### config.mk
export PLATFORM = asap7
export DESIGN_NAME = onehot_decoder_seq_flat
export DESIGN_NICKNAME = d
export VERILOG_FILES = /design/src/rtl/onehot_decoder_seq_if.sv /design/src/rtl/onehot_decoder_seq.sv /design/src/flat_wrapper.sv
export SDC_FILE = /design/constraint.sdc
export NUM_CORES = 1
export LEC_CHECK = 0
export ABC_AREA = 1
export BUFFER_PORTS_ARGS = -buffer_cell BUFx2_ASAP7_75t_R
export CAP_MARGIN = 20
export CELL_PAD_IN_SITES_DETAIL_PLACEMENT = 0
export CELL_PAD_IN_SITES_GLOBAL_PLACEMENT = 1
export CORE_MARGIN = 0.5
export CORE_UTILIZATION = 30
export CORNER = BC
export DETAILED_ROUTE_END_ITERATION = 10
export GPL_ROUTABILITY_DRIVEN = 0
export PLACE_DENSITY_LB_ADDON = 0.1
export SLEW_MARGIN = 20
export SYNTH_ARGS = -nofsm -noshare
export SYNTH_HDL_FRONTEND = slang
export SYNTH_SLANG_ARGS = --single-unit
### constraint.sdc
# times in ps, capacitances in fF
create_clock -name clk -period 242 [get_ports clk]
set_input_delay 12.1 -clock clk [delete_from_list [all_inputs] [get_ports clk]]
set_output_delay 12.1 -clock clk [all_outputs]
set_load 1 [all_outputs]
### src/rtl/onehot_decoder_seq_if.sv
// Code-input handshake between a code source and the one-hot decoder.
// A push happens on a rising edge when in_valid and in_ready are both high.
interface onehot_decoder_seq_if;
  logic       in_valid;
  logic [2:0] in_code;
  logic       in_ready;

  modport master (output in_valid, output in_code, input in_ready);
  modport slave  (input in_valid, input in_code, output in_ready);
endinterface

### src/rtl/onehot_decoder_seq.sv
// Sequenced 3-to-8 one-hot decoder: queued codes become one-hot strobes held
// for HOLD_CYCLES, each followed by at least GAP_CYCLES all-zero cycles.
module onehot_decoder_seq #(
  parameter int unsigned HOLD_CYCLES = 4,
  parameter int unsigned GAP_CYCLES  = 1,
  parameter int unsigned FIFO_DEPTH  = 4
) (
  input  logic                        clk,
  input  logic                        rst_n,
  input  logic                        flush,
  onehot_decoder_seq_if.slave         in_bus,
  output logic [7:0]                  y,
  output logic                        y_valid,
  output logic [2:0]                  y_code,
  output logic [$clog2(FIFO_DEPTH):0] level,
  output logic                        busy
);

  localparam int unsigned PW = $clog2(FIFO_DEPTH);
  localparam int unsigned LW = PW + 1;
  localparam logic [LW-1:0] FULL_LEVEL = LW'(FIFO_DEPTH);
  localparam logic [7:0]    HOLD_LOAD  = 8'(HOLD_CYCLES - 1);
  localparam logic [7:0]    GAP_LOAD   = 8'(GAP_CYCLES - 1);

  typedef enum logic [1:0] {
    ST_IDLE = 2'd0,
    ST_HOLD = 2'd1,
    ST_GAP  = 2'd2
  } state_e;

  logic [2:0]    mem_q [FIFO_DEPTH];
  logic [PW-1:0] wr_ptr_q, wr_ptr_d;
  logic [PW-1:0] rd_ptr_q, rd_ptr_d;
  logic [LW-1:0] level_q, level_d;
  logic          in_ready_q, in_ready_d;
  logic          busy_q, busy_d;

  state_e        state_q, state_d;
  logic [7:0]    cnt_q, cnt_d;
  logic [7:0]    y_q, y_d;
  logic          y_valid_q, y_valid_d;
  logic [2:0]    y_code_q, y_code_d;

  logic          push;
  logic          load;
  logic          fifo_empty;
  logic [2:0]    head;

  // Flush discards any code offered in the same cycle.
  assign push       = in_bus.in_valid && in_ready_q && !flush;
  assign fifo_empty = (level_q == {LW{1'b0}});
  assign head       = mem_q[rd_ptr_q];

  // FIFO pointer and occupancy next-state.
  always_comb begin
    wr_ptr_d = wr_ptr_q;
    rd_ptr_d = rd_ptr_q;
    level_d  = level_q;
    if (flush) begin
      wr_ptr_d = {PW{1'b0}};
      rd_ptr_d = {PW{1'b0}};
      level_d  = {LW{1'b0}};
    end else begin
      if (push) begin
        wr_ptr_d = wr_ptr_q + PW'(1);
      end else begin
        wr_ptr_d = wr_ptr_q;
      end
      if (load) begin
        rd_ptr_d = rd_ptr_q + PW'(1);
      end else begin
        rd_ptr_d = rd_ptr_q;
      end
      case ({push, load})
        2'b10:   level_d = level_q + LW'(1);
        2'b01:   level_d = level_q - LW'(1);
        default: level_d = level_q;
      endcase
    end
  end

  // Sequencer next-state: load pops the head and starts a HOLD period.
  always_comb begin
    state_d   = state_q;
    cnt_d     = cnt_q;
    y_d       = y_q;
    y_valid_d = y_valid_q;
    y_code_d  = y_code_q;
    load      = 1'b0;
    if (flush) begin
      state_d   = ST_IDLE;
      cnt_d     = 8'd0;
      y_d       = 8'd0;
      y_valid_d = 1'b0;
      y_code_d  = 3'd0;
    end else begin
      case (state_q)
        ST_IDLE: begin
          if (!fifo_empty) begin
            load = 1'b1;
          end else begin
            load = 1'b0;
          end
        end
        ST_HOLD: begin
          if (cnt_q == 8'd0) begin
            state_d   = ST_GAP;
            cnt_d     = GAP_LOAD;
            y_d       = 8'd0;
            y_valid_d = 1'b0;
            y_code_d  = 3'd0;
          end else begin
            cnt_d = cnt_q - 8'd1;
          end
        end
        ST_GAP: begin
          if (cnt_q != 8'd0) begin
            cnt_d = cnt_q - 8'd1;
          end else if (!fifo_empty) begin
            load = 1'b1;
          end else begin
            state_d = ST_IDLE;
          end
        end
        default: begin
          state_d   = ST_IDLE;
          cnt_d     = 8'd0;
          y_d       = 8'd0;
          y_valid_d = 1'b0;
          y_code_d  = 3'd0;
        end
      endcase
      if (load) begin
        state_d   = ST_HOLD;
        cnt_d     = HOLD_LOAD;
        y_d       = 8'd1 << head;
        y_valid_d = 1'b1;
        y_code_d  = head;
      end else begin
        load = 1'b0;
      end
    end
  end

  // Status flags are registered from next-state so they track level/state exactly.
  always_comb begin
    in_ready_d = (level_d != FULL_LEVEL);
    busy_d     = (state_d != ST_IDLE) || (level_d != {LW{1'b0}});
  end

  // Code storage; contents are don't-care outside the occupied window.
  always_ff @(posedge clk or negedge rst_n) begin
    if (!rst_n) begin
      for (int i = 0; i < FIFO_DEPTH; i++) begin
        mem_q[i] <= 3'd0;
      end
    end else if (push) begin
      mem_q[wr_ptr_q] <= in_bus.in_code;
    end
  end

  // State, counter and output registers.
  always_ff @(posedge clk or negedge rst_n) begin
    if (!rst_n) begin
      wr_ptr_q   <= {PW{1'b0}};
      rd_ptr_q   <= {PW{1'b0}};
      level_q    <= {LW{1'b0}};
      in_ready_q <= 1'b1;
      busy_q     <= 1'b0;
      state_q    <= ST_IDLE;
      cnt_q      <= 8'd0;
      y_q        <= 8'd0;
      y_valid_q  <= 1'b0;
      y_code_q   <= 3'd0;
    end else begin
      wr_ptr_q   <= wr_ptr_d;
      rd_ptr_q   <= rd_ptr_d;
      level_q    <= level_d;
      in_ready_q <= in_ready_d;
      busy_q     <= busy_d;
      state_q    <= state_d;
      cnt_q      <= cnt_d;
      y_q        <= y_d;
      y_valid_q  <= y_valid_d;
      y_code_q   <= y_code_d;
    end
  end

  assign in_bus.in_ready = in_ready_q;
  assign y               = y_q;
  assign y_valid         = y_valid_q;
  assign y_code          = y_code_q;
  assign level           = level_q;
  assign busy            = busy_q;

endmodule
### src/flat_wrapper.sv
// flat-port wrapper written by rule: the top's interface ports become plain ports
module onehot_decoder_seq_flat 
#(
  parameter int unsigned HOLD_CYCLES = 4,
  parameter int unsigned GAP_CYCLES  = 1,
  parameter int unsigned FIFO_DEPTH  = 4
)
  (clk, rst_n, flush, y, y_valid, y_code, level, busy, in_bus_in_valid, in_bus_in_code, in_bus_in_ready);
  onehot_decoder_seq_if in_bus_i ();
  input  logic clk;
  input  logic rst_n;
  input  logic flush;
  output logic [7:0] y;
  output logic y_valid;
  output logic [2:0] y_code;
  output logic [$clog2(FIFO_DEPTH):0] level;
  output logic busy;
  input wire logic [$bits(in_bus_i.in_valid)-1:0] in_bus_in_valid;
  input wire logic [$bits(in_bus_i.in_code)-1:0] in_bus_in_code;
  output wire logic [$bits(in_bus_i.in_ready)-1:0] in_bus_in_ready;
  assign in_bus_i.in_valid = in_bus_in_valid;
  assign in_bus_i.in_code = in_bus_in_code;
  assign in_bus_in_ready = in_bus_i.in_ready;
  onehot_decoder_seq #(.HOLD_CYCLES(HOLD_CYCLES), .GAP_CYCLES(GAP_CYCLES), .FIFO_DEPTH(FIFO_DEPTH)) u_core (.clk(clk), .rst_n(rst_n), .flush(flush), .in_bus(in_bus_i), .y(y), .y_valid(y_valid), .y_code(y_code), .level(level), .busy(busy));
endmodule
### asap7_excerpts/config.mk
# Excerpt of asap7/config.mk
# The design's config.mk overrides what is set with ?=.
export DONT_USE_CELLS          = *x1p*_ASAP7* *xp*_ASAP7*
export DONT_USE_CELLS          += SDF* ICG*
export IO_PLACER_H             ?= M4
export IO_PLACER_V             ?= M5
export PLACE_DENSITY ?= 0.60
export MIN_ROUTING_LAYER       ?= M2
export MIN_CLK_ROUTING_LAYER   ?= M4
export MAX_ROUTING_LAYER       ?= M7
### asap7_excerpts/tech.lef
# Excerpt of asap7/lef/asap7_tech_1x_201209.lef
LAYER M1
  TYPE ROUTING ;
  DIRECTION VERTICAL ;
  PITCH 0.036 ;
  WIDTH 0.018 ;
END M1
LAYER M2
  TYPE ROUTING ;
  DIRECTION HORIZONTAL ;
  WIDTH 0.018 ;
  PITCH 0.045 0.036 ;
END M2
LAYER M3
  TYPE ROUTING ;
  DIRECTION VERTICAL ;
  PITCH 0.036 ;
  WIDTH 0.018 ;
END M3
LAYER M4
  TYPE ROUTING ;
  DIRECTION HORIZONTAL ;
  PITCH 0.048 ;
  WIDTH 0.024 ;
END M4
LAYER M5
  TYPE ROUTING ;
  DIRECTION VERTICAL ;
  PITCH 0.048 ;
  WIDTH 0.024 ;
END M5
LAYER M6
  TYPE ROUTING ;
  DIRECTION HORIZONTAL ;
  PITCH 0.064 ;
  WIDTH 0.032 ;
END M6
LAYER M7
  TYPE ROUTING ;
  DIRECTION VERTICAL ;
  PITCH 0.064 ;
  WIDTH 0.032 ;
  TYPE ROUTING ;
  DIRECTION VERTICAL ;
END M7
# Excerpt of asap7/lef/asap7sc7p5t_28_R_1x_220121a.lef
SITE asap7sc7p5t
  CLASS CORE ;
  SIZE 0.054 BY 0.270 ;
END asap7sc7p5t
### asap7_excerpts/setRC.tcl
# Excerpt of asap7/setRC.tcl
# Resistance in kohm and capacitance in fF, per um of wire. Final timing uses extracted values instead.
set_layer_rc -layer M2 -resistance 4.62311E-02 -capacitance 1.84542E-01
set_layer_rc -layer M3 -resistance 3.63251E-02 -capacitance 1.53955E-01
set_layer_rc -layer M4 -resistance 2.03083E-02 -capacitance 1.89434E-01
set_layer_rc -layer M5 -resistance 1.93005E-02 -capacitance 1.71593E-01
set_layer_rc -layer M6 -resistance 1.18619E-02 -capacitance 1.76146E-01
set_layer_rc -layer M7 -resistance 1.25311E-02 -capacitance 1.47030E-01
set_wire_rc -signal -resistance 3.23151E-02 -capacitance 1.73323E-01
set_wire_rc -clock -resistance 5.13971E-02 -capacitance 1.44549E-01
### asap7_excerpts/cells.lib
/* An excerpt, not the whole library; the values are those that the flow read. Cells: for some kinds
   of gate, the type with the most instances after synthesis (run 1). Some cells of the worst setup
   path after synthesis (run 1) are included. Delay tables are given for some arcs of that path. All
   files have the units and conditions of the first. Other cells, attributes and tables are omitted.
   */
/* asap7/lib/NLDM/asap7sc7p5t_AO_RVT_FF_nldm_211120.lib.gz */
library (asap7sc7p5t_AO_RVT_FF_nldm_211120) {
  delay_model : table_lookup;
  capacitive_load_unit (1,ff);
  leakage_power_unit : "1pW";
  time_unit : "1ps";
  voltage_unit : "1V";
  input_threshold_pct_fall : 50;
  input_threshold_pct_rise : 50;
  nom_temperature : 0;
  nom_voltage : 0.77;
  output_threshold_pct_fall : 50;
  output_threshold_pct_rise : 50;
  slew_lower_threshold_pct_fall : 10;
  slew_lower_threshold_pct_rise : 10;
  slew_upper_threshold_pct_fall : 90;
  slew_upper_threshold_pct_rise : 90;
  operating_conditions (PVT_0P77V_0C) {
    process : 1;
    temperature : 0;
    voltage : 0.77;
  }
  lu_table_template (delay_template_7x7_x1) {
    variable_1 : input_net_transition;
    variable_2 : total_output_net_capacitance;
  }
  cell (AO21x1_ASAP7_75t_R) {
    area : 0.08748;
    leakage_power () {
      value : 82.0151;
    }
    pin (Y) {
      direction : output;
      function : "(A1 * A2) + (B)";
      max_capacitance : 46.08;
    }
    pin (A1) {
      direction : input;
      capacitance : 0.620008;
    }
    pin (A2) {
      direction : input;
      capacitance : 0.634173;
    }
    pin (B) {
      direction : input;
      capacitance : 0.634463;
    }
  }
  cell (AOI21x1_ASAP7_75t_R) {
    area : 0.11664;
    pin (Y) {
      direction : output;
      function : "(!A1 * !B) + (!A2 * !B)";
      max_capacitance : 23.04;
      timing () {
        related_pin : "A2";
        timing_sense : negative_unate;
        timing_type : combinational;
        cell_fall (delay_template_7x7_x1) {
          index_1 ("5, 10, 20, 40, 80, 160, 320");
          index_2 ("0.36, 0.72, 1.44, 2.88, 5.76, 11.52, 23.04");
          values ( \
            "5.28739, 6.04325, 7.53782, 10.4532, 16.2292, 27.7124, 50.6482", \
            "6.09042, 6.92913, 8.51255, 11.4528, 17.2284, 28.7081, 51.6415", \
            "7.27869, 8.257, 10.0469, 13.3079, 19.2672, 30.7599, 53.7138", \
            "8.80713, 10.0276, 12.2812, 16.0728, 22.8223, 34.6304, 57.8211", \
            "10.6259, 12.1806, 15.0858, 19.9442, 28.0086, 41.7777, 65.9898", \
            "12.4408, 14.5163, 18.3379, 24.6605, 35.0639, 52.0002, 79.5006", \
            "13.6855, 16.3585, 21.3921, 29.8121, 43.5337, 65.3478, 99.3846" \
          );
        }
      }
    }
    pin (A1) {
      direction : input;
      capacitance : 1.23979;
    }
    pin (A2) {
      direction : input;
      capacitance : 1.08977;
    }
    pin (B) {
      direction : input;
      capacitance : 1.24162;
    }
  }
}
/* asap7/lib/NLDM/asap7sc7p5t_INVBUF_RVT_FF_nldm_220122.lib.gz */
library (asap7sc7p5t_INVBUF_RVT_FF_nldm_211120) {
  cell (INVx1_ASAP7_75t_R) {
    area : 0.04374;
    leakage_power () {
      value : 32.6162;
    }
    pin (Y) {
      direction : output;
      function : "!A";
      max_capacitance : 46.08;
    }
    pin (A) {
      direction : input;
      capacitance : 0.683716;
    }
  }
}
/* asap7/lib/NLDM/asap7sc7p5t_SIMPLE_RVT_FF_nldm_211120.lib.gz */
library (asap7sc7p5t_SIMPLE_RVT_FF_nldm_250407) {
  lu_table_template (delay_template_7x7) {
    variable_1 : input_net_transition;
    variable_2 : total_output_net_capacitance;
  }
  cell (NAND2x1_ASAP7_75t_R) {
    area : 0.08748;
    cell_leakage_power : 73.0228;
    leakage_power () {
      value : 73.0228;
    }
    pin (Y) {
      direction : output;
      function : "(!A) + (!B)";
      max_capacitance : 46.08;
    }
    pin (A) {
      direction : input;
      capacitance : 1.07898;
    }
    pin (B) {
      direction : input;
      capacitance : 1.08055;
    }
  }
  cell (NOR2x1_ASAP7_75t_R) {
    area : 0.08748;
    cell_leakage_power : 45.8729;
    leakage_power () {
      value : 45.8729;
    }
    pin (Y) {
      direction : output;
      function : "(!A * !B)";
      max_capacitance : 46.08;
    }
    pin (A) {
      direction : input;
      capacitance : 1.08944;
    }
    pin (B) {
      direction : input;
      capacitance : 1.10419;
    }
  }
  cell (NOR2x2_ASAP7_75t_R) {
    area : 0.1458;
    pin (Y) {
      direction : output;
      function : "(!A * !B)";
      max_capacitance : 92.16;
      timing () {
        related_pin : "A";
        timing_sense : negative_unate;
        timing_type : combinational;
        cell_fall (delay_template_7x7) {
          index_1 ("5, 10, 20, 40, 80, 160, 320");
          index_2 ("1.44, 2.88, 5.76, 11.52, 23.04, 46.08, 92.16");
          values ( \
            "6.93264, 8.73211, 12.1946, 18.9811, 32.4361, 59.2911, 112.931", \
            "8.44666, 10.2645, 13.7471, 20.5541, 34.041, 60.8854, 114.546", \
            "10.7156, 13.02, 16.8879, 23.7455, 37.2477, 64.1424, 117.774", \
            "13.7775, 16.8085, 21.8272, 29.9906, 43.7167, 70.5953, 124.258", \
            "17.9366, 21.8517, 28.4557, 39.1611, 55.9979, 83.5882, 137.283", \
            "23.6692, 28.6913, 37.2894, 51.4539, 73.5418, 107.884, 163.325", \
            "31.7071, 38.2692, 49.5177, 67.7089, 96.9505, 142.348, 211.687" \
          );
        }
      }
    }
    pin (A) {
      direction : input;
      capacitance : 2.10831;
    }
    pin (B) {
      direction : input;
      capacitance : 2.22658;
    }
  }
}
/* asap7/lib/NLDM/asap7sc7p5t_SEQ_RVT_FF_nldm_220123.lib */
library (asap7sc7p5t_SEQ_RVT_FF_nldm_220123) {
  lu_table_template (delay_template_7x7) {
    variable_1 : input_net_transition;
    variable_2 : total_output_net_capacitance;
  }
  cell (DFFASRHQNx1_ASAP7_75t_R) {
    area : 0.37908;
    leakage_power () {
      value : 190.671;
    }
    pin (QN) {
      direction : output;
      function : "IQN";
      max_capacitance : 46.08;
      timing () {
        related_pin : "CLK";
        timing_sense : non_unate;
        timing_type : rising_edge;
        cell_fall (delay_template_7x7) {
          index_1 ("5, 10, 20, 40, 80, 160, 320");
          index_2 ("0.72, 1.44, 2.88, 5.76, 11.52, 23.04, 46.08");
          values ( \
            "36.5224, 40.4407, 46.7566, 56.3899, 71.9257, 99.6584, 153.253", \
            "38.0546, 41.9779, 48.2945, 57.9249, 73.4601, 101.169, 154.744", \
            "40.8568, 44.7739, 51.0991, 60.73, 76.2625, 103.966, 157.508", \
            "45.0069, 48.9207, 55.2367, 64.8754, 80.4174, 108.155, 161.747", \
            "50.5199, 54.4289, 60.7485, 70.3828, 85.9414, 113.695, 167.257", \
            "57.7569, 61.6462, 67.9493, 77.5765, 93.1119, 120.851, 174.49", \
            "66.8251, 70.6945, 76.9778, 86.5942, 102.135, 129.85, 183.41" \
          );
        }
      }
    }
    pin (CLK) {
      direction : input;
      capacitance : 0.503152;
    }
    pin (D) {
      direction : input;
      capacitance : 0.623429;
    }
    pin (RESETN) {
      direction : input;
      capacitance : 0.802909;
    }
    pin (SETN) {
      direction : input;
      capacitance : 1.16446;
    }
    ff (IQN,IQNN) {
      clear : "!SETN";
      clocked_on : "CLK";
      next_state : "!D";
      preset : "!RESETN";
    }
  }
}
* After elaboration in Yosys (flattened, before gate mapping)
Index checks and enable logic that the tools add are counted.
Word-level totals: register bits 43, output and inout port bits 17
Operators by class: add/sub/neg operators 5, $lt $le $gt $ge 3, equality and inequality tests 9, shifts and indexed selects 1, mux-type cells 41, bitwise logic cells 2, reduce and logical (&&, ||, !) cells 16
Operators with widths (count):
- 2-to-1 mux 8 bit | 7
- one-hot mux 8 bit (3 select lines) | 1
- 2-to-1 mux 3 bit | 7
- 2-to-1 mux 2 bit | 9
- one-hot mux 8 bit (2 select lines) | 1
- bitwise mux 12 bit | 1
- one-hot mux 3 bit (2 select lines) | 2
- logical NOT 8 bit | 1
- 2-to-1 mux 1 bit | 8
- != test 4 x 2 -> 1 bit (second input constant) | 2
- nonzero test 8 bit | 1
- left shift 1 x 3 -> 8 bit (first input constant) | 1
- subtractor 8 x 1 -> 8 bit (second input constant) | 1
- binary-select mux 3 bit (select 2 bit) | 1
- demux 3 bit (select 2 bit) | 1
- >= comparator 3 bit (second input constant) | 2
- NOT 2 -> 3 bit | 2
- one-hot mux 2 bit (3 select lines) | 1
- nonzero test 2 bit | 3
- adder 2 x 1 -> 2 bit (second input constant) | 2
- equality test 2 x 1 -> 1 bit (second input constant) | 2
- equality test 2 bit (second input constant) | 2
- one-hot mux 1 bit (2 select lines) | 2
- AND reduction 2 bit | 2
- other kinds (13) | 15

* Depth between registers and ports, before layout
Gate-level depths: netlist (run 1).
depth in word-level cells 12, mapped depth 14

* Worst setup path before layout (run 1)
No wires, ideal clock.
path kind register -> register, start point register u_core.cnt_q[0], end point register u_core.in_ready_q (netlist: u_core.in_bus.in_ready), setup time 15.1 ps, arrival time 255.9 ps, data required time 226.9 ps, path slack -29.0 ps, stages on the path, launching flop included 15, clock period less this slack 271.0 ps, cells stage by stage DFFASRHQNx1 -> NAND2x2 -> NOR2x2 -> NAND2x2 -> AOI21x1 -> NAND2x2 -> INVx1 -> FAx1 -> INVx1 -> NAND2x1 -> NAND2x1 -> INVx1 -> NAND2x1 -> AND2x4 -> NAND2x1
On the way: word-level cells in the longest chain between the ends 10, elaborated cells on any way between the ends 11, those cells by class eq/ne (3); mux (7); reduce/logical (1)
Ends and longest elaborated chain:
- from (decl) | line onehot_decoder_seq.sv:39 | logic [7:0] cnt_q, cnt_d;
- from (signal assigned) | line onehot_decoder_seq.sv:182 | cnt_q <= cnt_d;
- nonzero test 8 bit * | line onehot_decoder_seq.sv:117 | if (cnt_q != 8'd0) begin
- 2-to-1 mux 1 bit * | line onehot_decoder_seq.sv:117
- one-hot mux 1 bit (2 select lines) * | line onehot_decoder_seq.sv:97 | case (state_q)
- 2-to-1 mux 1 bit * | line onehot_decoder_seq.sv:90 | if (flush) begin
- 2-to-1 mux 1 bit * | line onehot_decoder_seq.sv:133 | if (load) begin
- 2-to-1 mux 1 bit * | line onehot_decoder_seq.sv:90
- equality test 2 x 1 -> 1 bit or equality test 2 bit (tied branches) | line onehot_decoder_seq.sv:74 | case ({push, load})
- one-hot mux 3 bit (2 select lines) * | line onehot_decoder_seq.sv:74
- 2-to-1 mux 3 bit * | line onehot_decoder_seq.sv:59 | if (flush) begin
- named net u_core.level_d[2] | line onehot_decoder_seq.sv:34 | logic [LW-1:0] level_q, level_d;
- != test 3 bit * | line onehot_decoder_seq.sv:147 | in_ready_d = (level_d != FULL_LEVEL);
- named net u_core.in_ready_d | line onehot_decoder_seq.sv:35 | logic in_ready_q, in_ready_d;
- to (signal assigned) | line onehot_decoder_seq.sv:179 | in_ready_q <= in_ready_d;
- to (decl) | line onehot_decoder_seq.sv:35
Mark *: on every way through the listed nets, which the timed path passes. The rest lies on a longest branch. The select of a mux whose other input is x is not followed. A chain may end at the register's enable or synchronous reset.

* Final worst setup path (run 1)
start point register u_core.cnt_q[3], end point register u_core.in_ready_q (netlist: u_core.in_bus.in_ready)
Same word-level chain as after synthesis.

* Cells and area after synthesis (run 1), for the excerpt's cell types
Cells by type:
- DFFASRHQNx1 | count 43, area 16.300 sq um
- INVx1 | count 43, area 1.881 sq um
- NOR2x1 | count 30, area 2.624 sq um
- AO21x1 | count 27, area 2.362 sq um
- NAND2x1 | count 24, area 2.100 sq um
- AOI21x1 | count 10, area 1.166 sq um
- NOR2x2 | count 1, area 0.146 sq um
- types not in the excerpt (18) | count 68, area 7.567 sq um
- all cells | count 246, area 34.146 sq um

* Cell delays on the worst setup path before layout (run 1)
No wires, ideal clock.
Launch: path kind register -> register, clock arrival at the launching flip-flop 0.0 ps
Arcs:
- DFFASRHQNx1 | timing arc CLK->QN, transitions rise->fall, input transition 0.0 ps, output load 5.91 fF, cell delay 55.3 ps, output arrival 55.3 ps
- NAND2x2 | timing arc A->Y, transitions fall->rise, input transition 41.2 ps, output load 4.83 fF, cell delay 23.4 ps, output arrival 78.6 ps
- NOR2x2 | timing arc A->Y, transitions rise->fall, input transition 26.9 ps, output load 4.00 fF, cell delay 16.0 ps, output arrival 94.6 ps
- NAND2x2 | timing arc B->Y, transitions fall->rise, input transition 18.4 ps, output load 3.05 fF, cell delay 12.7 ps, output arrival 107.4 ps
- AOI21x1 | timing arc A2->Y, transitions rise->fall, input transition 17.6 ps, output load 7.82 fF, cell delay 22.9 ps, output arrival 130.3 ps
- NAND2x2 | timing arc B->Y, transitions fall->rise, input transition 40.7 ps, output load 3.80 fF, cell delay 19.1 ps, output arrival 149.3 ps
- INVx1 | timing arc A->Y, transitions rise->fall, input transition 22.2 ps, output load 1.65 fF, cell delay 11.1 ps, output arrival 160.5 ps
- FAx1 | timing arc CI->CON, transitions fall->rise, input transition 13.5 ps, output load 2.07 fF, cell delay 23.2 ps, output arrival 183.6 ps
- INVx1 | timing arc A->Y, transitions rise->fall, input transition 40.7 ps, output load 1.05 fF, cell delay 11.1 ps, output arrival 194.7 ps
- NAND2x1 | timing arc A->Y, transitions fall->rise, input transition 13.9 ps, output load 1.08 fF, cell delay 11.6 ps, output arrival 206.3 ps
- NAND2x1 | timing arc B->Y, transitions rise->fall, input transition 13.1 ps, output load 1.77 fF, cell delay 9.4 ps, output arrival 215.7 ps
- INVx1 | timing arc A->Y, transitions fall->rise, input transition 12.4 ps, output load 1.08 fF, cell delay 8.3 ps, output arrival 224.0 ps
- NAND2x1 | timing arc B->Y, transitions rise->fall, input transition 10.0 ps, output load 2.33 fF, cell delay 9.9 ps, output arrival 233.9 ps
- AND2x4 | timing arc B->Y, transitions fall->fall, input transition 15.3 ps, output load 1.70 fF, cell delay 15.8 ps, output arrival 249.7 ps
- NAND2x1 | timing arc B->Y, transitions fall->rise, input transition 5.9 ps, output load 0.62 fF, cell delay 6.2 ps, output arrival 255.9 ps
At the end point: arrival time 255.9 ps, data required time 226.9 ps, path slack -29.0 ps

==> flow_metrics.tcl, run 1 <==
set metrics [dict create \
    cp-endpoint "u_core.in_bus.in_ready" \
    fin_skew_ps 3.75 \
    critical_path_buf_inv_count 3 \
    fmax_mhz 4210 \
    synthCells 246 \
    critical-path-top-delay-family "simple AND/OR/NAND/NOR gates" \
    slew_violations 0 \
    ant_nets 0 \
    wl_per_cell_um 1.49 \
    netlist_area_um2 34.1 \
    syn_area_per_cell_um2 0.139 \
    drt_iter0_markers 35 \
    crit_path_end_kind "flop" \
    fin_crit_sh 0.981 \
    cp.arrival_ps 266 \
    cts_sinks 43 \
    r2r_cells 14 \
    grt_max_degree 44 \
    synth-seq-cells 43 \
    pre_cts_ws_ps 0.704 \
    io_pins 24 \
    switchingPower_uw 652 \
    layout.nets 348 \
    startpoint "u_core.cnt_q[3]" \
    swShare 0.460 \
    die_w_um 11.7 \
    start_kind "flop" \
    grt_pass1_vias 2181 \
    crit_path_max_fanout 2 \
    cts_tree "done" \
    clkPwrFrac 0.094 \
    clock_latency_ps 42 \
    critPathMostFrequentCell "NAND2x1" \
    cts_buffer_depth 2 \
    r2r-start "u_core.cnt_q[3]" \
    cts_buffers 5 \
    placed_cell_area_um2 40.7 \
    area_growth_pct 24.2 \
    powerDensity_nw_per_um2 33400 \
    drv_cap 0 \
    synth_seq_area_share 0.477 \
    port_buffers 23 \
    start_util 0.306 \
    p_comb_frac 0.602 \
    worst_slew_pin_slew_ps 142 \
    drc_errors 0 \
    core_area_um2 111 \
    vdd_ir_drop_max_mv 7.24 \
    crit_path_top_delay_cell "DFFASRHQNx1" \
    final_area_um2 42.4 \
    dp_cells 397 \
    final_cell_mix "DFFASRHQNx1, TIEHIx1, INVx1" \
    clockRootBuffer "BUFx2" \
    crit_chain "NAND2x1, NOR2x1, NAND2x2, AOI21x1, NAND2x2, INVx2, FAx1, INVx1, NAND2x1, NAND2x1, INVx1, NAND2x1, AND2x4, NAND2x1" \
    clkSlewWorstSetupHoldPaths_ps 31 \
    setup_violations 0 \
    finalPower_uw 1420 \
    final_cells 419 \
    rsz0062_at_grt "true" \
    nFillCells 598 \
    cp.depth 14 \
    m3RoutedLength_um 302 \
    synth_warnings 1 \
    relSlewSlack 0.557 \
    row_count 39 \
    status "finished clean" \
    ys_types 25 \
    worstPathRequired_ps 271 \
    dp_hpwl_um 457 \
    antenna_cells 0 \
    grt_first_pass_wirelength_um 1040 \
    reg2reg_to "u_core.in_bus.in_ready" \
    power.leakage_uw 0.0202 \
    routed_wirelength_um 624 \
    hold_violations 0 \
    drtPass1Iterations 3 \
    pwr-share-seq 0.304 \
    cts_resized 0 \
    crit_path_max_incr_delay_ps 49 \
    die_height_um 11.7 \
    internal_power_uw 764 \
    drt-m2-wl_um 286 \
    hold_class "in2async" \
    die-area_um2 136 \
    r2r_setup_slack_ps 5 \
    h-tree-depth 2 \
    synth-main-ff-cell "DFFASRHQNx1" \
    fin_ws_ps 4.72 \
    ys_async_sr_fraction 1.00 \
    path_class "reg2reg" \
    fin_crit_ps 237 \
    routed-wl-m4_um 21 \
    grtUsageTotal 0.0609 \
    viasPerCell 5.48 \
    drive_gt1_frac 0.258 \
    vias 2297 \
    grt_overflow_total 0 \
]
==> sequential cells by signal (all words and copies together), names as in the netlist <==
| register | flops |
|---|---|
| u_core.mem_q | 12 |
| u_core.cnt_q | 8 |
| u_core.y | 8 |
| u_core.level | 3 |
| u_core.y_code | 3 |
| u_core.rd_ptr_q | 2 |
| u_core.state_q | 2 |
| u_core.wr_ptr_q | 2 |
| u_core.busy | 1 |
| u_core.in_bus.in_ready | 1 |
| u_core.y_valid | 1 |
==> cell families after synthesis <==
logic type                 after synthesis  share of synthesized area
and+or+nand+nor                         83                      0.228
buffers and inverters                   49                     0.0687
adders and majority gates                1                    0.00598
AOI/OAI and AO/OA                       68                      0.214
xor gates and xnor gates                 1                    0.00470
DFF                                     43                      0.477
other                                    1                    0.00128
==> synthesized netlist by cell type, types with 6 or more instances <==
cell / count / share of area
INVx1: 43 / 0.055
DFFASRHQNx1: 43 / 0.48
NAND2x1: 24 / 0.061
AO21x1: 27 / 0.069
NOR2x1: 30 / 0.077
AND2x2: 8 / 0.020
AND3x1: 10 / 0.026
OAI21x1: 12 / 0.041
OAI22x1: 6 / 0.026
AOI21x1: 10 / 0.034
OA21x2: 8 / 0.024
==> power groups by stage <==
stage                     Combinational, µW  Clock (µW)  Sequential (µW)
after CTS                               847         138              433
after global placement                  819           0              443
after global routing                    902         147              438
after floorplan                         667           0              441
after detailed placement                819           0              443
final                                   853         133              431
==> how the worst min path moves through the flow <==
| stage | startpoint | end | slack [ps] |
|---|---|---|---|
| after CTS | in_bus_in_code[0] | u_core.mem_q[9] | 5 |
| after global placement | in_bus_in_code[0] | u_core.mem_q[3] | 31 |
| after floorplan | rst_n | u_core.in_bus.in_ready | -14 |
| after global routing | in_bus_in_code[0] | u_core.mem_q[6] | 3 |
| after detailed placement | in_bus_in_code[0] | u_core.mem_q[3] | 31 |
| final | rst_n | u_core.busy | 5 |
==> final cells by class <==
class,instances,area [µm²],share of cell area
tie,43,1.88,0.0444
sequential,43,16.3,0.384
timing repair buffer,49,3.83,0.0904
tap,78,2.27,0.0536
clock inverter,2,0.146,0.00344
multi-input combinational,153,15.5,0.365
inverter,45,2.07,0.0488
clock buffer,6,0.437,0.0103
==> what timing repair did <==
item | 4_1_cts | 5_1_grt
pin swaps | 5 | 2
hold buffers | 8 | 0
setup buffers | 4 | 2
hold endpoints to repair | 49 | 0
endpoints found under the setup margin | 1 | 2
==> through the flow <==
stage	utilization	hold slack, ps	TNS (ps)
2_1_floorplan	-	-13.7	-78.7
3_3_place_gp	0.365	31.3	0
6_report	0.380	4.78	0
3_5_place_dp	0.365	31.3	0
4_1_cts	0.379	5.08	0
5_1_grt	0.380	3.05	-9.10
==> layer usage <==
layer | GRT usage | vias up | share of wire
M1 | - | 923 | -
M2 | 0.149 | 1307 | 0.46
M3 | 0.116 | 48 | 0.48
M4 | 0.0178 | 19 | 0.034
M5 | 0.0168 | 0 | 0.022
M6 | 0 | 0 | 0
M7 | 0 | - | 0
(Power assumes the default switching activity.)
==> run 2, diff against run 1 <==
--- a/config.mk
+++ b/config.mk
@@ -13,6 +13,7 @@
 export CORE_MARGIN = 0.5
 export CORE_UTILIZATION = 30
 export CORNER = BC
+export CTS_BUF_LIST = BUFx8_ASAP7_75t_R
 export DETAILED_ROUTE_END_ITERATION = 10
 export GPL_ROUTABILITY_DRIVEN = 0
 export PLACE_DENSITY_LB_ADDON = 0.1
==> run 2 against run 1 <==
Net effect: sequential power about the same; global-route usage is 0.052 points lower; first-iteration DRC count decreased by 29%; largest cell class unchanged; design area rose by 0.28%; via count down 0.87%; die area is the same; count of clock-buffer cells in the layout fell by 1; wire length shrank 0.96%; combinational power fell by 2%; worst hold slack got worse by 2.6 ps; largest power group unchanged.
==> flow_metrics.tcl, run 2 (same netlist as run 1, synthesis figures left out) <==
set metrics [dict create \
    status "finished clean" \
    clockRootBuffer "BUFx8" \
    pwr-share-seq 0.294 \
    grt_first_pass_wirelength_um 1040 \
    grt_max_degree 44 \
    drive_gt1_frac 0.244 \
    ant_nets 0 \
    fin_crit_ps 236 \
    die_w_um 11.7 \
    tns_ps 0 \
    drtPass1Iterations 3 \
    dp_hpwl_um 457 \
    fmax_mhz 4240 \
    fin_ws_ps 6.15 \
    die-area_um2 136 \
    routed_wirelength_um 618 \
    grt_overflow_total 0 \
    crit_path_max_incr_delay_ps 45 \
    viasPerCell 5.50 \
    vdd_ir_drop_max_mv 7.64 \
    largest-register "u_core.mem_q" \
    nFillCells 593 \
    row_count 39 \
    hold_violations 0 \
    core_area_um2 111 \
    cp.arrival_ps 260 \
    worst_slew_pin_slew_ps 142 \
    crit_path_top_delay_cell "DFFASRHQNx1" \
    clkPwrFrac 0.134 \
    wl_per_cell_um 1.49 \
    io_pins 24 \
    power.leakage_uw 0.0205 \
    fin_util 0.381 \
    cts_sinks 43 \
    grt_pass1_vias 2166 \
    relSlewSlack 0.556 \
    critPathMostFrequentCell "NAND2x1" \
    cts_buffers 5 \
    hold_class "in2reg" \
    cts_buffer_depth 2 \
    area_growth_pct 24.5 \
    start_util 0.306 \
    antenna_cells 0 \
    switchingPower_uw 653 \
    crit_chain "NAND2x1, NOR2x1, NAND2x2, AOI21x1, NAND2x2, INVx2, FAx1, INVx1, NAND2x1, NAND2x1, INVx1, NAND2x1, AND2x4, NAND2x1" \
    worstPathRequired_ps 266 \
    layout.nets 343 \
    critical-path-top-delay-family "simple AND/OR/NAND/NOR gates" \
    port_buffers 23 \
    slew_violations 0 \
    h-tree-depth 2 \
    die_height_um 11.7 \
    p_comb_frac 0.571 \
    cts_resized 0 \
    fin_crit_sh 0.975 \
    pre_cts_ws_ps 0.704 \
    crit_path_max_fanout 2 \
    setup_violations 0 \
    critical_path_buf_inv_count 3 \
    vias 2277 \
    path_class "reg2reg" \
    final_cell_mix "INVx1, DFFASRHQNx1, TIEHIx1" \
    crit_path_end_kind "flop" \
    multiInputGateArea_um2 15.5 \
    clkSlewWorstSetupHoldPaths_ps 13 \
    largest_register_ffs 12 \
    drc_errors 0 \
    rsz0062_at_grt "true" \
    drv_cap 0 \
    fin_skew_ps 1.96 \
    drt_iter0_markers 25 \
    start_kind "flop" \
    powerDensity_nw_per_um2 34600 \
    seq_area_um2 16.3 \
    clock_latency_ps 37 \
    grtUsageTotal 0.0603 \
    internal_power_uw 819 \
    swShare 0.444 \
    cts_tree "done" \
]
-- run 2: per-layer routing --
layer	vias to the layer above	GRT usage	wire [µm]
M2	1292	0.147	277
M3	52	0.115	304
M5	0	0.0159	14
M6	0	0	0
M1	913	-	-
M7	-	0	0
M4	20	0.0178	21
-- run 2: worst paths after layout --
path / cells after the start / slack [ps] / startpoint / end
setup / recovery: 14 / 6 / u_core.cnt_q[3] / u_core.in_bus.in_ready
hold / removal: 4 / 2 / flush / u_core.busy
setup reg to reg: 14 / 6 / u_core.cnt_q[3] / u_core.in_bus.in_ready
hold reg to reg: 1 / 37 / u_core.y[5] / u_core.y[5]
max in group asynchronous: 1 / 190 / rst_n / u_core.in_bus.in_ready
min in group asynchronous: 1 / 3 / rst_n / u_core.busy
-- run 2: metrics by stage --
step / total power [µW] / cells / instance area [µm²] / hold slack [ps]
floorplan: 1110 / 288 / 36.0 / -13.7
global placement: 1260 / 397 / 40.7 / 31.3
detailed placement: 1260 / 397 / 40.7 / 31.3
CTS: 1470 / 411 / 42.3 / 2.10
global route: 1540 / 414 / 42.5 / 1.92
finish: 1470 / 414 / 42.5 / 2.18
-- run 2: final cells by class --
cell class                 count  share of cell area
clock buffer                   5              0.0206
clock inverter                 3             0.00446
inverter                      45              0.0487
multi-input combinational    153               0.364
sequential                    43               0.383
tap                           78              0.0535
tie                           43              0.0442
timing repair buffer          44              0.0816
-- run 2: worst register-to-register path: stages (launching register included) --
cell and delay (ps):
DFFASRHQNx1 45, NAND2x1 18, NOR2x1 19, NAND2x2 13
AOI21x1 13, NAND2x2 12, INVx2 7, FAx1 23
INVx1 11, NAND2x1 10, NAND2x1 10, INVx1 9
NAND2x1 10, AND2x4 16, NAND2x1 7
-- run 2: power by group through the flow --
stage          Combinational [µW]  Sequential (µW)  Clock, µW
2_1_floorplan                 667              441          0
3_3_place_gp                  819              443          0
3_5_place_dp                  819              443          0
4_1_cts                       837              435        202
5_1_grt                       891              440        211
6_report                      840              433        198
-- run 2: what timing repair did --
item	in CTS	in global routing
endpoints found under the setup margin	1	2
pin swaps	2	4
hold buffers	3	0
setup buffers	3	3
endpoints found under the hold margin	12	0
==> run 3, diff against run 2 <==
--- a/config.mk
+++ b/config.mk
@@ -6,6 +6,7 @@
 export NUM_CORES = 1
 export LEC_CHECK = 0
 export ABC_AREA = 1
+export ABC_CLOCK_PERIOD_IN_PS = 242
 export BUFFER_PORTS_ARGS = -buffer_cell BUFx2_ASAP7_75t_R
 export CAP_MARGIN = 20
 export CELL_PAD_IN_SITES_DETAIL_PLACEMENT = 0
==> constraint.sdc (replaced) <==
# times in ps, capacitances in fF
create_clock -name clk -period 242 [get_ports clk]
set_input_delay 48.4 -clock clk [delete_from_list [all_inputs] [get_ports clk]]
set_output_delay 48.4 -clock clk [all_outputs]
set_load 1 [all_outputs]
==> run 3 against run 2 <==
Net effect: clock skew increased by 1.1 ps; sequential share of layout area decreased by 0.43 points; final cell count increased by 1.2%; fmax increased by 0.57%; flip-flop and latch count unchanged; clock power about the same; register-to-register slack about the same; global-route usage decreased by 0.060 points; count of clock-buffer cells in the layout unchanged; non-clock buffer count increased by 5; critical path type unchanged; critical endpoint unchanged; largest cell class unchanged; largest power group unchanged; highest routed layer unchanged.
==> flow_metrics.tcl, run 3 (same netlist as run 1, synthesis figures left out) <==
set metrics [dict create \
    status "finished clean" \
    cp.arrival_ps 258 \
    fin_skew_ps 3.01 \
    critical-path-top-delay-family "simple AND/OR/NAND/NOR gates" \
    setup_violations 0 \
    area_growth_pct 25.9 \
    cts_sinks 43 \
    grt_max_degree 31 \
    routed-wl-m4_um 27 \
    crit_path_max_fanout 2 \
    antenna_cells 0 \
    h-tree-depth 2 \
    cts_buffers 5 \
    routed_wirelength_um 619 \
    nFillCells 606 \
    critPathMostFrequentCell "NAND2x1" \
    start_util 0.306 \
    vdd_ir_drop_max_mv 9.00 \
    die_height_um 11.7 \
    fin_crit_ps 235 \
    final_area_um2 43.0 \
    dp_hpwl_um 466 \
    largest_register_ffs 12 \
    relSlewSlack 0.664 \
    clkSlewWorstSetupHoldPaths_ps 13 \
    drt-m2-wl_um 279 \
    largest-register "u_core.mem_q" \
    rsz0062_at_grt "true" \
    r2r_setup_slack_ps 7 \
    r2r-start "u_core.cnt_q[5]" \
    worstPathRequired_ps 265 \
    drtPass1Iterations 2 \
    hold_violations 0 \
    grt_overflow_total 0 \
    path_class "reg2reg" \
    grt_first_pass_wirelength_um 1020 \
    row_count 39 \
    wl_per_cell_um 1.48 \
    worst_slew_pin_slew_ps 108 \
    slew_violations 0 \
    cts_resized 0 \
    placed_cell_area_um2 40.9 \
    io_pins 24 \
    port_buffers 23 \
    crit_path_top_delay_cell "DFFASRHQNx1" \
    cts_tree "done" \
    fmax_mhz 4260 \
    start_kind "flop" \
    core_area_um2 111 \
    vias 2274 \
    drive_gt1_frac 0.255 \
    hold_class "in2async" \
    m3RoutedLength_um 298 \
    r2r_cells 14 \
    ant_nets 0 \
    die-area_um2 136 \
    layout.nets 348 \
    crit_path_max_incr_delay_ps 45 \
    drv_cap 0 \
    final_cell_mix "INVx1, DFFASRHQNx1, TIEHIx1" \
    cts_buffer_depth 2 \
    crit_chain "NAND2x1, NOR2x1, NAND2x2, AOI21x1, NAND2x2, INVx2, FAx1, INVx1, NAND2x1, NAND2x1, INVx1, NAND2x1, AND2x4, NAND2x1" \
    grt_pass1_vias 2160 \
    drt_iter0_markers 46 \
    crit_path_end_kind "flop" \
    reg2reg_to "u_core.in_bus.in_ready" \
    die_w_um 11.7 \
    fin_crit_sh 0.969 \
    clockRootBuffer "BUFx8" \
    grtUsageTotal 0.0597 \
    powerDensity_nw_per_um2 35000 \
    power.leakage_uw 0.0211 \
    critical_path_buf_inv_count 3 \
    finalPower_uw 1500 \
    drc_errors 0 \
    viasPerCell 5.43 \
    clock_latency_ps 38 \
]
==> run 3: cell types whose count changed in the layout (fill, tap and decap cells not counted) <==
cell	delta
BUFx2	-3
BUFx3	+8
==> run 3: layout make-up <==
class | instances | area [µm²] | share of cell area
inverter | 45 | 2.07 | 0.0482
clock buffer | 5 | 0.875 | 0.0203
timing repair buffer | 49 | 3.95 | 0.0919
clock inverter | 3 | 0.190 | 0.00441
tie | 43 | 1.88 | 0.0437
multi-input combinational | 153 | 15.5 | 0.359
tap | 78 | 2.27 | 0.0529
sequential | 43 | 16.3 | 0.379
==> run 3: worst max-delay path by stage <==
stage / startpoint / end / cells after the start
5_1_grt: u_core.cnt_q[5] / u_core.in_bus.in_ready / 14
3_5_place_dp: u_core.cnt_q[3] / u_core.in_bus.in_ready / 14
2_1_floorplan: u_core.cnt_q[0] / u_core.in_bus.in_ready / 14
4_1_cts: u_core.cnt_q[2] / u_core.in_bus.in_ready / 14
6_report: u_core.cnt_q[5] / u_core.in_bus.in_ready / 14
3_3_place_gp: u_core.cnt_q[3] / u_core.in_bus.in_ready / 14
==> run 3: where the power goes <==
part	internal [µW]	switching, µW
Clock	99.0	97.3
Sequential	362	70.3
Combinational	382	493
==> run 3: metal layers <==
layer / GRT usage / part of all wire
M2: 0.144 / 0.45
M3: 0.115 / 0.48
M4: 0.0178 / 0.044
M5: 0.0162 / 0.023
M6: 0 / 0
M7: 0 / 0
==> run 3: timing repair <==
item / 4_1_cts / 5_1_grt
pin swaps: 0 / 9
setup buffers: 1 / 11
setup endpoints to repair: 1 / 2
hold buffers: 0 / 0
==> run 3: through the flow <==
| step | std cells | hold WS (ps) | TNS (ps) | worst slack, ps | util |
|---|---|---|---|---|---|
| 2_1_floorplan | 288 | 22.6 | -78.7 | -25.9 | - |
| 5_1_grt | 419 | 25.8 | -0.879 | -0.879 | 0.386 |
| 6_report | 419 | 26.0 | 0 | 7.48 | 0.386 |
| 3_3_place_gp | 399 | 37.9 | 0 | 3.70 | 0.367 |
| 4_1_cts | 408 | 26.6 | 0 | 0.111 | 0.377 |
| 3_5_place_dp | 399 | 37.7 | 0 | 2.15 | 0.367 |
